[src/rtl/timed_capture_ctrl.sv]
// Capture sequencer for the timestamping RX packer: gates the ADC strobe into fifo_wr_en
// between a programmed start timestamp and a programmed sample count.
module timed_capture_ctrl #(
    parameter int unsigned TS_WIDTH         = 64,
    parameter int unsigned COUNT_WIDTH      = 32,
    parameter bit          STOP_ON_OVERFLOW = 1'b1
) (
    input  logic                   clk,
    input  logic                   reset,
    input  logic [TS_WIDTH-1:0]    timestamp,
    input  logic                   arm,
    input  logic                   abort,
    input  logic                   immediate,
    input  logic [TS_WIDTH-1:0]    start_time,
    input  logic [COUNT_WIDTH-1:0] burst_len,
    input  logic                   adc_valid,
    input  logic                   pk_overflow,
    output logic                   pk_fifo_wr_en,
    output logic                   pk_reset,
    output logic                   busy,
    output logic                   capturing,
    output logic                   done,
    output logic                   late,
    output logic                   overflow,
    output logic [COUNT_WIDTH-1:0] sample_count
);

    typedef enum logic [1:0] {
        StIdle    = 2'd0,
        StArmed   = 2'd1,
        StCapture = 2'd2,
        StDone    = 2'd3
    } state_t;

    state_t                 state_q, state_d;
    logic                   imm_q, imm_d;
    logic [TS_WIDTH-1:0]    start_q, start_d;
    logic [COUNT_WIDTH-1:0] burst_q, burst_d;
    logic [COUNT_WIDTH-1:0] count_q, count_d;
    logic                   late_q, late_d;
    logic                   ovf_q, ovf_d;
    logic                   pk_reset_q, pk_reset_d;

    logic                   start_hit;
    logic                   pass;
    logic [COUNT_WIDTH-1:0] count_inc;

    always_comb begin
        state_d    = state_q;
        imm_d      = imm_q;
        start_d    = start_q;
        burst_d    = burst_q;
        count_d    = count_q;
        late_d     = late_q;
        ovf_d      = ovf_q;
        pk_reset_d = 1'b0;
        pass       = 1'b0;

        // No start in the packer-reset cycle, so the header lands on a clean packer.
        start_hit = adc_valid && !pk_reset_q && (imm_q || (timestamp >= start_q));
        count_inc = (count_q == '1) ? count_q : count_q + COUNT_WIDTH'(1);

        unique case (state_q)
            StIdle: begin
                if (arm && !abort) begin
                    imm_d      = immediate;
                    start_d    = start_time;
                    burst_d    = burst_len;
                    count_d    = '0;
                    late_d     = 1'b0;
                    ovf_d      = 1'b0;
                    pk_reset_d = 1'b1;
                    if (!immediate && (timestamp > start_time)) begin
                        late_d  = 1'b1;
                        state_d = StDone;
                    end else begin
                        state_d = StArmed;
                    end
                end
            end
            StArmed: begin
                if (start_hit) begin
                    pass    = 1'b1;
                    count_d = COUNT_WIDTH'(1);
                    state_d = (burst_q == COUNT_WIDTH'(1)) ? StDone : StCapture;
                end
            end
            StCapture: begin
                if (adc_valid) begin
                    pass    = 1'b1;
                    count_d = count_inc;
                    if ((burst_q != '0) && (count_inc == burst_q)) begin
                        state_d = StDone;
                    end
                end
                if (pk_overflow) begin
                    ovf_d = 1'b1;
                    if (STOP_ON_OVERFLOW) begin
                        state_d = StDone;
                    end
                end
            end
            StDone: begin
                state_d = StIdle;
            end
            default: begin
                state_d = StIdle;
            end
        endcase

        if (abort) begin
            state_d = StIdle;
            pass    = 1'b0;
            count_d = count_q;
        end
    end

    always_ff @(posedge clk) begin
        if (reset) begin
            state_q    <= StIdle;
            imm_q      <= 1'b0;
            start_q    <= '0;
            burst_q    <= '0;
            count_q    <= '0;
            late_q     <= 1'b0;
            ovf_q      <= 1'b0;
            pk_reset_q <= 1'b0;
        end else begin
            state_q    <= state_d;
            imm_q      <= imm_d;
            start_q    <= start_d;
            burst_q    <= burst_d;
            count_q    <= count_d;
            late_q     <= late_d;
            ovf_q      <= ovf_d;
            pk_reset_q <= pk_reset_d;
        end
    end

    assign pk_fifo_wr_en = pass && !reset;
    assign pk_reset      = pk_reset_q;
    assign busy          = (state_q != StIdle);
    assign capturing     = (state_q == StCapture);
    assign done          = (state_q == StDone);
    assign late          = late_q;
    assign overflow      = ovf_q;
    assign sample_count  = count_q;

endmodule

[config.mk]
export PLATFORM = ihp-sg13g2
export DESIGN_NAME = timed_capture_ctrl
export DESIGN_NICKNAME = d
export VERILOG_FILES = /design/src/rtl/timed_capture_ctrl.sv
export SDC_FILE = /design/constraint.sdc
export NUM_CORES = 1
export LEC_CHECK = 0
export ABC_AREA = 0
export BUFFER_PORTS_ARGS = -buffer_cell sg13g2_buf_1
export CAP_MARGIN = 20
export CORE_MARGIN = 24
export CORE_UTILIZATION = 50
export DETAILED_ROUTE_END_ITERATION = 7
export PLACE_DENSITY = 0.82
export SLEW_MARGIN = 0
export SYNTH_ARGS = -nofsm -noshare
export SYNTH_HDL_FRONTEND = slang
export SYNTH_SLANG_ARGS = --single-unit
[constraint.sdc]
create_clock -name clk -period 1.85 [get_ports clk]
set_input_delay 0 -clock clk [delete_from_list [all_inputs] [get_ports clk]]
set_output_delay 0 -clock clk [all_outputs]
set_load 0.02 [all_outputs]
==> key figures, run 1 <==
Timing
  • Highest clock rate: 463 MHz
  • Hold slack final: 31.7 ps
  • Time the final worst path needs with I/O delays and setup: 2160 ps
  • Portion of the clock cycle consumed by the worst path in the final layout: 117%
  • RSZ-0062 raised after global routing: true
  • Max-fanout violation count: 1
  • Slew Viols, Final: 0
  • Setup Viol. Count Final: 35
  • Hold violation total from the final report: 0
  • Worst rel slew slack: 80.9%
  • Post-Route Skew: 13.8 ps
  • Transition time at the pin with the least slew margin: 480 ps
  • Final worst setup slack: -309 ps

Synthesis
  • Main area contributors after synthesis: dfrbpq_1 (35%), nand2_1 (10%), a21oi_1 (8.0%)
  • Netlist area before placement: 0.0187 mm2
  • Synth Register Bits: 134
  • Cell types with the highest counts after synthesis: nand2_1 (260), a21oi_1 (165), dfrbpq_1 (134), nand2b_1 (105), o21ai_1 (100)
  • Primary FF master, synth: dfrbpq_1
  • Gate count of the mapped netlist: 1,462
  • Syn Area/Cell: 12.8 um2
  • Most frequently used cell type in the post-synthesis netlist: nand2_1
  • Leading area contributor after synthesis: dfrbpq_1
  • Post-synthesis cell type count: 33
  • Number of warnings printed during yosys synthesis: 1
  • Area share of the largest cell type after synthesis: 35.1%
  • Portion of the post-synthesis area used by sequential elements: 35.1%

GRT
  • Largest net degree at the start of global routing: 17
  • Metal4 Resource Use GR: 1.67%
  • Global route total overflow: 0
  • Metal3 capacity usage during global routing: 18.1%
  • Metal2 GRT Util: 33.5%
  • Number of global-route vias before repair: 12,706
  • Wire length of the first global-routing pass: 87,400 um
  • Global routing usage summed across all routing layers: 12.8%
  • Grt peak-use layer: Metal2
  • Number of antenna violations at the first check in global routing: 0

Final layout
  • Area growth from synthesis to layout: 42.1%
  • Layout fillers: 1,656
  • Share of layout cells above drive strength 1: 7.69%
  • Number of nets in the finished design: 2,319
  • Final instance area: 0.0266 mm2
  • Antenna diode count: 0

Clock network
  • Insertion delay to the later sink of the worst-skew pair: 380 ps
  • Sink count of the clock tree: 134
  • H-Tree Depth: 5
  • Number of buffers on the longest clock path: 3
  • TritonCTS clock tree: built
  • Clock root buffer: buf_8
  • Worst-path clk slew: 30 ps
  • Number of CTS-inserted buffers: 49

Pwr
  • Largest vdd supply drop: 9.44 mV
  • Leakage power of the design: 813 nW
  • PD cells: 338 mW/mm2

Worst setup path
  • Crit-path most repeated cell: a221oi_1
  • Endpoint type of the worst setup path: flip-flop
  • Category of the most critical setup path: flip-flop to flip-flop
  • Critical path fanouts, max: 7
  • Kind of launch point of the worst setup path: flip-flop
  • Critical path required time: 2070 ps
  • Cell family with the largest share of critical-path delay: compound AO/OA/AOI/OAI gates
  • Buf+Inv Stages, Crit Path: 5
  • Worst path slowest cell: a221oi_1
  • Slowest Stage Delay on Critical Path: 250 ps
  • CP Data Arrival Time: 2380 ps
  • Cells traversed along the worst timing path: inv_2 > a22oi_1 > nand4_1 > nand3b_1 > a221oi_1 > nand3_1 > a221oi_1 > buf_1 > o21ai_1 > buf_8 > buf_16 > buf_8 > a221oi_1

Route
  • Mean number of vias per cell: 6.21
  • Router iterations before antenna repair: 5
  • Vias after detailed routing: 13,393
  • Mean routed wirelength per cell: 26.9 um
  • Final ANT Viol Nets: 0
  • Violation count after the first detailed-routing iteration: 1,537
  • Remaining design rule violation count: 0
  • Total wirelength of the detailed-routed design: 58,100 um

Run
  • Count of max-cap constraint violations: 0

Die
  • Floorplan Core Area: 0.0365 mm2
  • Vertical die dimension: 241 um
  • Die span in x: 241 um
  • Count of boundary I/O pins: 206
  • Die area: 0.0583 mm2
  • Number of well taps: 0
  • Starting Density: 51.3%
  • Total number of placement rows: 50

Placement
  • Routability cong.: 0.562
  • HPWL reported at the end of detailed placement: 43,200 um
  • IO Port Bufs: 205
  • Placed cell areas: 0.0224 mm2

Status
  • Violated checks: max-fanout violations, negative setup slack
  • Run status: complete, but fails checks

Worst hold path
  • Path type of the worst min-delay path: primary input to flip-flop
-- report_power, final --
| part | switching, mW | total (mW) | internal [mW] |
|---|---|---|---|
| clock network | 1.11 | 3.69 | 2.58 |
| logic | 0.588 | 1.15 | 0.564 |
| registers | 0.0655 | 4.13 | 4.06 |
| total | 1.76 | 8.97 | 7.21 |
-- worst register-to-register path: stages, from the launching register on --
cell and delay [ps]:
dfrbpq_2 190, inv_2 30, a22oi_1 110, nand4_1 150, nand3b_1 150, a221oi_1 210, nand3_1 240, a221oi_1 250
buf_1 130, o21ai_1 80, buf_8 120, buf_16 90, buf_8 70, a221oi_1 170
-- per-layer routing --
layer,wire length [um],vias up
Metal1,-,6374
Metal2,28100,6000
Metal3,22700,985
Metal4,7070,34
Metal5,187,-
-- state kept, by name, indices dropped and copies added (netlist names) --
signal	cells
burst_q	32
imm_q	1
late	1
overflow	1
pk_reset	1
sample_count	32
start_q	64
state_q	2
-- cell usage in the layout, fill, tap and decap left out, types with 5 or more instances in the layout --
cell,n
dfrbpq_2,13
buf_16,23
inv_1,91
o21ai_1,100
nor2b_1,80
nand4_1,36
a21o_1,20
nand2b_1,105
a21oi_1,152
xnor2_1,39
nor3_2,5
or4_1,9
nand3b_1,8
a21oi_2,13
buf_8,50
nor4_2,10
nor2b_2,7
dlygate4sd3_1,102
xor2_1,18
nor3_1,25
and3_1,9
or2_1,21
a221oi_1,37
tiehi,134
dfrbpq_1,121
nand2_1,253
buf_4,7
buf_1,443
a22oi_1,24
nor4_1,30
nor2_1,61
buf_2,24
nand2_2,8
nand3_1,40
and4_1,12
and2_1,17
-- per-stage QoR --
stage | power (mW) | utilization (%) | std cells | setup TNS [ps] | setup WS, ps
floorplan | 4.66 | - | 1595 | -205 | -205
global placement | 4.99 | 61.4 | 1962 | -3450 | -342
detailed placement | 5.02 | 61.4 | 1963 | -5780 | -390
CTS | 8.89 | 71.8 | 2143 | -3730 | -209
global route | 9.26 | 72.9 | 2158 | -10980 | -404
finish | 8.97 | 72.9 | 2158 | -8070 | -309
-- timing repair --
item                                    in CTS  in global routing
setup buffers                               21                 21
gates resized for setup                     61                 44
endpoints found under the setup margin      35                 37
cloned                                       0                  0
endpoints found under the hold margin      100                  0
hold buffers                               102                  0
pin swaps                                   26                 47
-- cell families after synthesis --
family                 Yosys count  synth area share, %
AND/OR/NAND/NOR                743                 34.9
AO/OA/AOI/OAI                  346                 18.5
buffers and inverters          179                 6.86
flip-flops                     134                 35.1
XOR/XNOR                        57                 4.42
multiplexers                     2                0.194
other                            1               0.0388
-- final timing paths --
kind / slack (ps) / cells past startpoint / start / end
worst max-delay path: -310 / 13 / start_q[24]$_SDFFE_PP0P_ / sample_count[5]$_SDFFE_PP0P_
worst min-delay path: 30 / 5 / reset / state_q[0]$_SDFFE_PP0P_
worst max register to register: -310 / 13 / start_q[24]$_SDFFE_PP0P_ / sample_count[5]$_SDFFE_PP0P_
worst min register to register: 300 / 2 / late$_SDFFE_PP0P_ / late$_SDFFE_PP0P_
-- area by class of cell --
type	count	area (um2)	share of cell area, %
clock buffers	51	1520	5.71
clock inverters	6	32.7	0.123
inverters	87	477	1.80
multi-input cells	1148	11100	41.7
flip-flops and latches	134	6590	24.8
tie cells	134	973	3.66
repair buffers	598	5900	22.2
No activity file was read; power rests on OpenSTA's default activity.
==> inputs of run 2 (changes only) <==
--- a/config.mk
+++ b/config.mk
@@ -11,7 +11,8 @@
 export CORE_MARGIN = 24
 export CORE_UTILIZATION = 50
 export DETAILED_ROUTE_END_ITERATION = 7
-export PLACE_DENSITY = 0.82
+export GPL_TIMING_DRIVEN = 0
+export PLACE_DENSITY_LB_ADDON = 0.08
 export SLEW_MARGIN = 0
 export SYNTH_ARGS = -nofsm -noshare
 export SYNTH_HDL_FRONTEND = slang
==> key figures, run 2 (synthesized netlist as in run 1, its figures left out) <==
Pwr
  • Fraction of power spent switching nets: 19.7% (about the same)
  • Internal Power: 7.22 mW (was 7.21 mW)
  • Relative contribution of combinational cells to total power: 12.8% (about the same)
  • Clock group share of total power: 41.3% (was 41.2%)
  • PD cells: 342 mW/mm2 (was 338 mW/mm2)
  • Leakage power of the design: 810 nW (was 813 nW)
  • Largest vdd supply drop: 6.23 mV (was 9.44 mV)
  • Portion of total power attributed to sequential cells: 45.9% (was 46.0%)
  • Net switching power: 1.77 mW (was 1.76 mW)

Worst setup path
  • Reg-to-reg startpoint: sample_count[6]$_SDFFE_PP0P_ (was start_q[24]$_SDFFE_PP0P_)
  • Critical path required time: 2080 ps (was 2070 ps)
  • Reg-to-Reg End: state_q[0]$_SDFFE_PP0P_ (was sample_count[5]$_SDFFE_PP0P_)
  • Timing endpoint of the critical path: state_q[0]$_SDFFE_PP0P_ (was sample_count[5]$_SDFFE_PP0P_)
  • Kind of launch point of the worst setup path: flip-flop (unchanged)
  • Logic depth of the worst register-to-register path: 14 (was 13)
  • CP Data Arrival Time: 2600 ps (was 2380 ps)
  • Endpoint type of the worst setup path: flip-flop (unchanged)
  • Category of the most critical setup path: flip-flop to flip-flop (unchanged)
  • Setup slack of the most critical reg-to-reg path: -520 ps (was -310 ps)
  • Critical path fanouts, max: 7 (unchanged)
  • Critical Path Start: sample_count[6]$_SDFFE_PP0P_ (was start_q[24]$_SDFFE_PP0P_)

Die
  • Die area: 0.0583 mm2 (unchanged)
  • Count of boundary I/O pins: 206 (unchanged)
  • Floorplan Core Area: 0.0365 mm2 (unchanged)
  • Die span in x: 241 um (unchanged)
  • Total number of placement rows: 50 (unchanged)
  • Vertical die dimension: 241 um (unchanged)
  • Starting Density: 51.3% (unchanged)
  • Number of well taps: 0 (unchanged)

Timing
  • Setup total negative slack: -7540 ps (was -8070 ps)
  • Slew Viols, Final: 0 (unchanged)
  • Highest clock rate: 423 MHz (was 463 MHz)
  • RSZ-0062 raised after global routing: true (unchanged)
  • Hold violation total from the final report: 0 (unchanged)
  • Max-fanout violation count: 1 (unchanged)
  • Time the final worst path needs with I/O delays and setup: 2370 ps (was 2160 ps)
  • Final worst setup slack: -516 ps (was -309 ps)
  • Post-Route Skew: 9.97 ps (was 13.8 ps)
  • Portion of the clock cycle consumed by the worst path in the final layout: 128% (was 117%)
  • Transition time at the pin with the least slew margin: 558 ps (was 480 ps)
  • Setup Viol. Count Final: 34 (was 35)
  • Worst rel slew slack: 77.7% (was 80.9%)
  • Hold slack final: 6.24 ps (was 31.7 ps)

Placement
  • Post-Place Worst Slack: -668 ps (was -390 ps)
  • Routability cong.: 0.547 (was 0.562)
  • IO Port Bufs: 200 (was 205)
  • HPWL reported at the end of detailed placement: 42,200 um (was 43,200 um)

Clock network
  • Worst-path clk slew: 20 ps (was 30 ps)
  • TritonCTS clock tree: built (unchanged)
  • H-Tree Depth: 5 (unchanged)
  • Sink count of the clock tree: 134 (unchanged)
  • Number of CTS-inserted buffers: 49 (unchanged)
  • Number of buffers on the longest clock path: 3 (unchanged)
  • Insertion delay to the later sink of the worst-skew pair: 370 ps (was 380 ps)
  • Clock root buffer: buf_8 (unchanged)

Final layout
  • Area growth from synthesis to layout: 40.3% (was 42.1%)
  • Layout fillers: 1,801 (was 1,656)
  • Largest reg by FF count: start_q (unchanged)
  • Footprint of the flip-flops and latches: 0.00659 mm2 (about the same)
  • Share of layout cells above drive strength 1: 8.19% (was 7.69%)
  • Max FFs per register: 64 (unchanged)
  • Most frequent standard cell in the layout excluding fill and tap cells: buf_1 (unchanged)
  • Final standard cell utilization of the core: 72.0% (was 72.9%)
  • Multi-input combinational cell area: 0.0111 mm2 (about the same)
  • Number of nets in the finished design: 2,248 (was 2,319)
  • Most frequent cells in the layout: buf_1 (360), nand2_1 (254), a21oi_1 (153) (was buf_1 (443), nand2_1 (253), a21oi_1 (152))
  • Antenna diode count: 0 (unchanged)

Run
  • Count of max-cap constraint violations: 0 (unchanged)

GRT
  • Number of global-route vias before repair: 11,908 (was 12,706)
  • Largest net degree at the start of global routing: 17 (unchanged)
  • Grt peak-use layer: Metal2 (unchanged)
  • Metal3 capacity usage during global routing: 17.7% (was 18.1%)
  • Metal4 Resource Use GR: 1.14% (was 1.67%)
  • Global routing usage summed across all routing layers: 12.3% (was 12.8%)
  • Number of antenna violations at the first check in global routing: 0 (unchanged)
  • Wire length of the first global-routing pass: 82,600 um (was 87,400 um)
  • Global route total overflow: 0 (unchanged)
  • Metal2 GRT Util: 31.9% (was 33.5%)

Route
  • Final ANT Viol Nets: 0 (unchanged)
  • Mean routed wirelength per cell: 26.5 um (was 26.9 um)
  • Mean number of vias per cell: 5.96 (was 6.21)
  • Total wirelength of the detailed-routed design: 55,400 um (was 58,100 um)
  • Metal3 wire len: 22,200 um (was 22,700 um)
  • Violation count after the first detailed-routing iteration: 1,077 (was 1,537)
  • Wire length on Metal2: 28,100 um (about the same)
  • Router iterations before antenna repair: 5 (unchanged)
  • Total length of routed Metal4 wires: 5000 um (was 7070 um)
  • Remaining design rule violation count: 0 (unchanged)
  • Vias after detailed routing: 12,429 (was 13,393)

Status
  • Run status: complete, but fails checks (unchanged)
  • Violated checks: max-fanout violations, negative setup slack (unchanged)

Worst hold path
  • Hold Crit Start: adc_valid (was reset)
  • Path type of the worst min-delay path: primary input to flip-flop (unchanged)
## run 2: critical path: stages, from the launching register on
cell and delay (ps):
dfrbpq_2 200, nand4_1 130, buf_2 130, or4_1 210
buf_8 100, nor4_2 190, buf_1 130, and4_1 180
buf_8 90, and3_1 130, o21ai_1 100, a22oi_1 130
nand4_1 140, or4_1 270, a22oi_1 100
## run 2: worst min path at each step
stage,endpoint,slack [ps],depth (start not counted)
finish,state_q[0]$_SDFFE_PP0P_,6,4
global route,state_q[0]$_SDFFE_PP0P_,2,4
CTS,state_q[0]$_SDFFE_PP0P_,0.2,4
detailed placement,burst_q[26]$_SDFFE_PP0P_,170,3
global placement,burst_q[21]$_SDFFE_PP0P_,170,3
floorplan,pk_fifo_wr_en,100,2
## run 2: power groups by stage
stage	Sequential, mW	Combinational [mW]	Clock, mW
floorplan	4.13	0.531	0
global placement	4.15	0.810	0
detailed placement	4.15	0.854	0
CTS	4.12	1.09	3.73
global route	4.13	1.26	3.89
finish	4.12	1.15	3.71
## run 2: stage by stage
stage          power (mW)  instance area (um2)  cells
2_1_floorplan        4.66                19700   1595
3_3_place_gp         4.96                21200   1795
3_5_place_dp         5.00                21500   1845
4_1_cts              8.94                25800   2052
5_1_grt              9.28                26300   2087
6_report             8.98                26300   2087
## run 2: layout make-up
class | count | area share, %
buffer | 85 | 3.21
clock buffer | 51 | 5.78
clock inverter | 6 | 0.124
inverter | 87 | 1.82
multi-input combinational | 1148 | 42.2
sequential | 134 | 25.1
tie | 134 | 3.70
timing repair buffer | 442 | 18.1
## run 2: per-layer routing
layer	vias up	part of all wire, %
Metal1	6234	-
Metal2	5535	51
Metal3	639	40
Metal4	21	9.0
Metal5	-	0.21
## run 2: timing repair
action,CTS,global route
setup buffers,54,43
setup endpoints to repair,74,49
pin swaps,40,39
gates resized for setup,110,39
hold buffers,104,0
endpoints found under the hold margin,101,0
==> inputs of run 3 (changes only) <==
--- a/config.mk
+++ b/config.mk
@@ -12,7 +12,7 @@
 export CORE_UTILIZATION = 50
 export DETAILED_ROUTE_END_ITERATION = 7
 export GPL_TIMING_DRIVEN = 0
-export PLACE_DENSITY_LB_ADDON = 0.08
+export PLACE_DENSITY = 0.84
 export SLEW_MARGIN = 0
 export SYNTH_ARGS = -nofsm -noshare
 export SYNTH_HDL_FRONTEND = slang
==> key figures, run 3 (synthesized netlist as in run 1, its figures left out) <==
Die
  • Number of well taps: 0 (unchanged)
  • Total number of placement rows: 50 (unchanged)
  • Floorplan Core Area: 0.0365 mm2 (unchanged)
  • Die area: 0.0583 mm2 (unchanged)
  • Count of boundary I/O pins: 206 (unchanged)
  • Starting Density: 51.3% (unchanged)
  • Die span in x: 241 um (unchanged)
  • Vertical die dimension: 241 um (unchanged)

Timing
  • Post-Route Skew: 9.39 ps (was 9.97 ps)
  • Final worst setup slack: -543 ps (was -516 ps)
  • Hold slack final: 170 ps (was 6.24 ps)
  • Slew Viols, Final: 0 (unchanged)
  • Time the final worst path needs with I/O delays and setup: 2390 ps (was 2370 ps)
  • Highest clock rate: 418 MHz (was 423 MHz)
  • RSZ-0062 raised after global routing: true (unchanged)
  • Worst rel slew slack: 74.2% (was 77.7%)
  • Portion of the clock cycle consumed by the worst path in the final layout: 129% (was 128%)
  • Setup Viol. Count Final: 36 (was 34)
  • Max-fanout violation count: 1 (unchanged)
  • Transition time at the pin with the least slew margin: 648 ps (was 558 ps)
  • Hold violation total from the final report: 0 (unchanged)

Final layout
  • Multi-input combinational cell area: 0.0111 mm2 (about the same)
  • Largest reg by FF count: start_q (unchanged)
  • Layout fillers: 1,637 (was 1,801)
  • Final standard cell utilization of the core: 71.7% (was 72.0%)
  • Footprint of the flip-flops and latches: 0.00659 mm2 (about the same)
  • Most frequent cells in the layout: buf_1 (337), nand2_1 (253), a21oi_1 (151) (was buf_1 (360), nand2_1 (254), a21oi_1 (153))
  • Most frequent standard cell in the layout excluding fill and tap cells: buf_1 (unchanged)
  • Number of nets in the finished design: 2,228 (was 2,248)
  • Final instance area: 0.0261 mm2 (was 0.0263 mm2)
  • Share of layout cells above drive strength 1: 8.75% (was 8.19%)
  • Area growth from synthesis to layout: 39.7% (was 40.3%)
  • Max FFs per register: 64 (unchanged)
  • Antenna diode count: 0 (unchanged)

Worst setup path
  • CP Data Arrival Time: 2620 ps (was 2600 ps)
  • Category of the most critical setup path: flip-flop to flip-flop (unchanged)
  • Kind of launch point of the worst setup path: flip-flop (unchanged)
  • Critical path fanouts, max: 7 (unchanged)
  • Critical path required time: 2080 ps (about the same)
  • Endpoint type of the worst setup path: flip-flop (unchanged)

GRT
  • Global routing usage summed across all routing layers: 12.7% (was 12.3%)
  • Largest net degree at the start of global routing: 17 (unchanged)
  • Number of global-route vias before repair: 12,354 (was 11,908)
  • Global route total overflow: 0 (unchanged)
  • Wire length of the first global-routing pass: 85,700 um (was 82,600 um)
  • Number of antenna violations at the first check in global routing: 0 (unchanged)

Pwr
  • PD cells: 345 mW/mm2 (was 342 mW/mm2)
  • Relative contribution of combinational cells to total power: 13.0% (was 12.8%)
  • Net switching power: 1.80 mW (was 1.77 mW)
  • Leakage power of the design: 850 nW (was 810 nW)
  • Portion of total power attributed to sequential cells: 45.7% (was 45.9%)
  • Largest vdd supply drop: 6.94 mV (was 6.23 mV)
  • Internal Power: 7.22 mW (about the same)
  • Clock group share of total power: 41.4% (was 41.3%)
  • Fraction of power spent switching nets: 20.0% (was 19.7%)
  • Overall power: 9.03 mW (was 8.98 mW)

Placement
  • IO Port Bufs: 200 (unchanged)
  • Routability cong.: 0.565 (was 0.547)
  • Placed cell areas: 0.0215 mm2 (unchanged)
  • Post-Place Worst Slack: -665 ps (was -668 ps)
  • HPWL reported at the end of detailed placement: 42,200 um (about the same)

Worst hold path
  • Path type of the worst min-delay path: primary input to flip-flop (unchanged)

Route
  • Router iterations before antenna repair: 5 (unchanged)
  • Mean number of vias per cell: 6.34 (was 5.96)
  • Violation count after the first detailed-routing iteration: 1,259 (was 1,077)
  • Mean routed wirelength per cell: 28.1 um (was 26.5 um)
  • Remaining design rule violation count: 0 (unchanged)
  • Total wirelength of the detailed-routed design: 58,100 um (was 55,400 um)
  • Final ANT Viol Nets: 0 (unchanged)
  • Vias after detailed routing: 13,112 (was 12,429)

Clock network
  • H-Tree Depth: 5 (unchanged)
  • Number of CTS-inserted buffers: 49 (unchanged)
  • Insertion delay to the later sink of the worst-skew pair: 370 ps (about the same)
  • Sink count of the clock tree: 134 (unchanged)
  • Worst-path clk slew: 30 ps (was 20 ps)
  • Number of buffers on the longest clock path: 3 (unchanged)
  • TritonCTS clock tree: built (unchanged)
  • Clock root buffer: buf_8 (unchanged)

Status
  • Run status: complete, but fails checks (unchanged)
  • Violated checks: max-fanout violations, negative setup slack (unchanged)

Run
  • Count of max-cap constraint violations: 0 (unchanged)
==> run 3: cell count changes in the layout (fill, tap and decap cells not counted), sizes merged <==
| cell | before | now |
|---|---|---|
| dlygate4sd3 | 104 | 103 |
| buf | 474 | 456 |
==> run 3: final cells by class <==
cell class                 count  area share, %
multi-input combinational   1148           42.4
sequential                   134           25.2
timing repair buffer         420           17.7
clock buffer                  52           5.84
tie                          134           3.72
buffer                        87           3.15
inverter                      87           1.83
clock inverter                 6          0.125
==> run 3: critical path, cell delays in order, from the launching register on <==
cell	delay, ps
dfrbpq_2	230
nand4_1	210
buf_2	150
or4_1	180
buf_8	100
nor2_1	180
xnor2_1	280
o21ai_1	100
a22oi_1	120
a21oi_1	110
or4_1	220
or4_1	240
a22oi_1	110
==> run 3: routing by layer <==
metal / wire length (um) / GRT usage, %
Metal2: 27800 / 32.5
Metal3: 22800 / 18.2
Metal4: 7250 / 1.67
Metal5: 279 / 0
==> run 3: per-stage QoR <==
| stage | setup TNS [ps] | cells |
|---|---|---|
| after global routing | -12860 | 2068 |
| final | -8680 | 2068 |
| after detailed placement | -20360 | 1845 |
| after global placement | -15230 | 1795 |
| after floorplan | -205 | 1595 |
| after CTS | -9070 | 2042 |
==> run 3: power by group through the flow <==
stage / sequential [mW] / clock [mW] / combinational [mW]
after detailed placement: 4.15 / 0 / 0.845
after global routing: 4.13 / 3.90 / 1.27
after global placement: 4.14 / 0 / 0.794
after CTS: 4.12 / 3.74 / 1.08
after floorplan: 4.13 / 0 / 0.531
final: 4.12 / 3.73 / 1.17
==> run 3: final timing paths <==
| check | startpoint | to | slack (ps) | depth (start not counted) |
|---|---|---|---|---|
| worst max-delay path | sample_count[6]$_SDFFE_PP0P_ | state_q[0]$_SDFFE_PP0P_ | -540 | 12 |
| worst min-delay path | burst_len[7] | burst_q[7]$_SDFFE_PP0P_ | 170 | 4 |
| worst max register to register | sample_count[6]$_SDFFE_PP0P_ | state_q[0]$_SDFFE_PP0P_ | -540 | 12 |
| worst min register to register | late$_SDFFE_PP0P_ | late$_SDFFE_PP0P_ | 300 | 2 |
==> run 3: what timing repair did <==
action                                  CTS  global route
pin swaps                                38            33
gates cloned                              0             0
hold buffers                            103             0
endpoints found under the hold margin   103             0
endpoints found under the setup margin   57           110
setup buffers                            40            28
resized for setup                       102            55
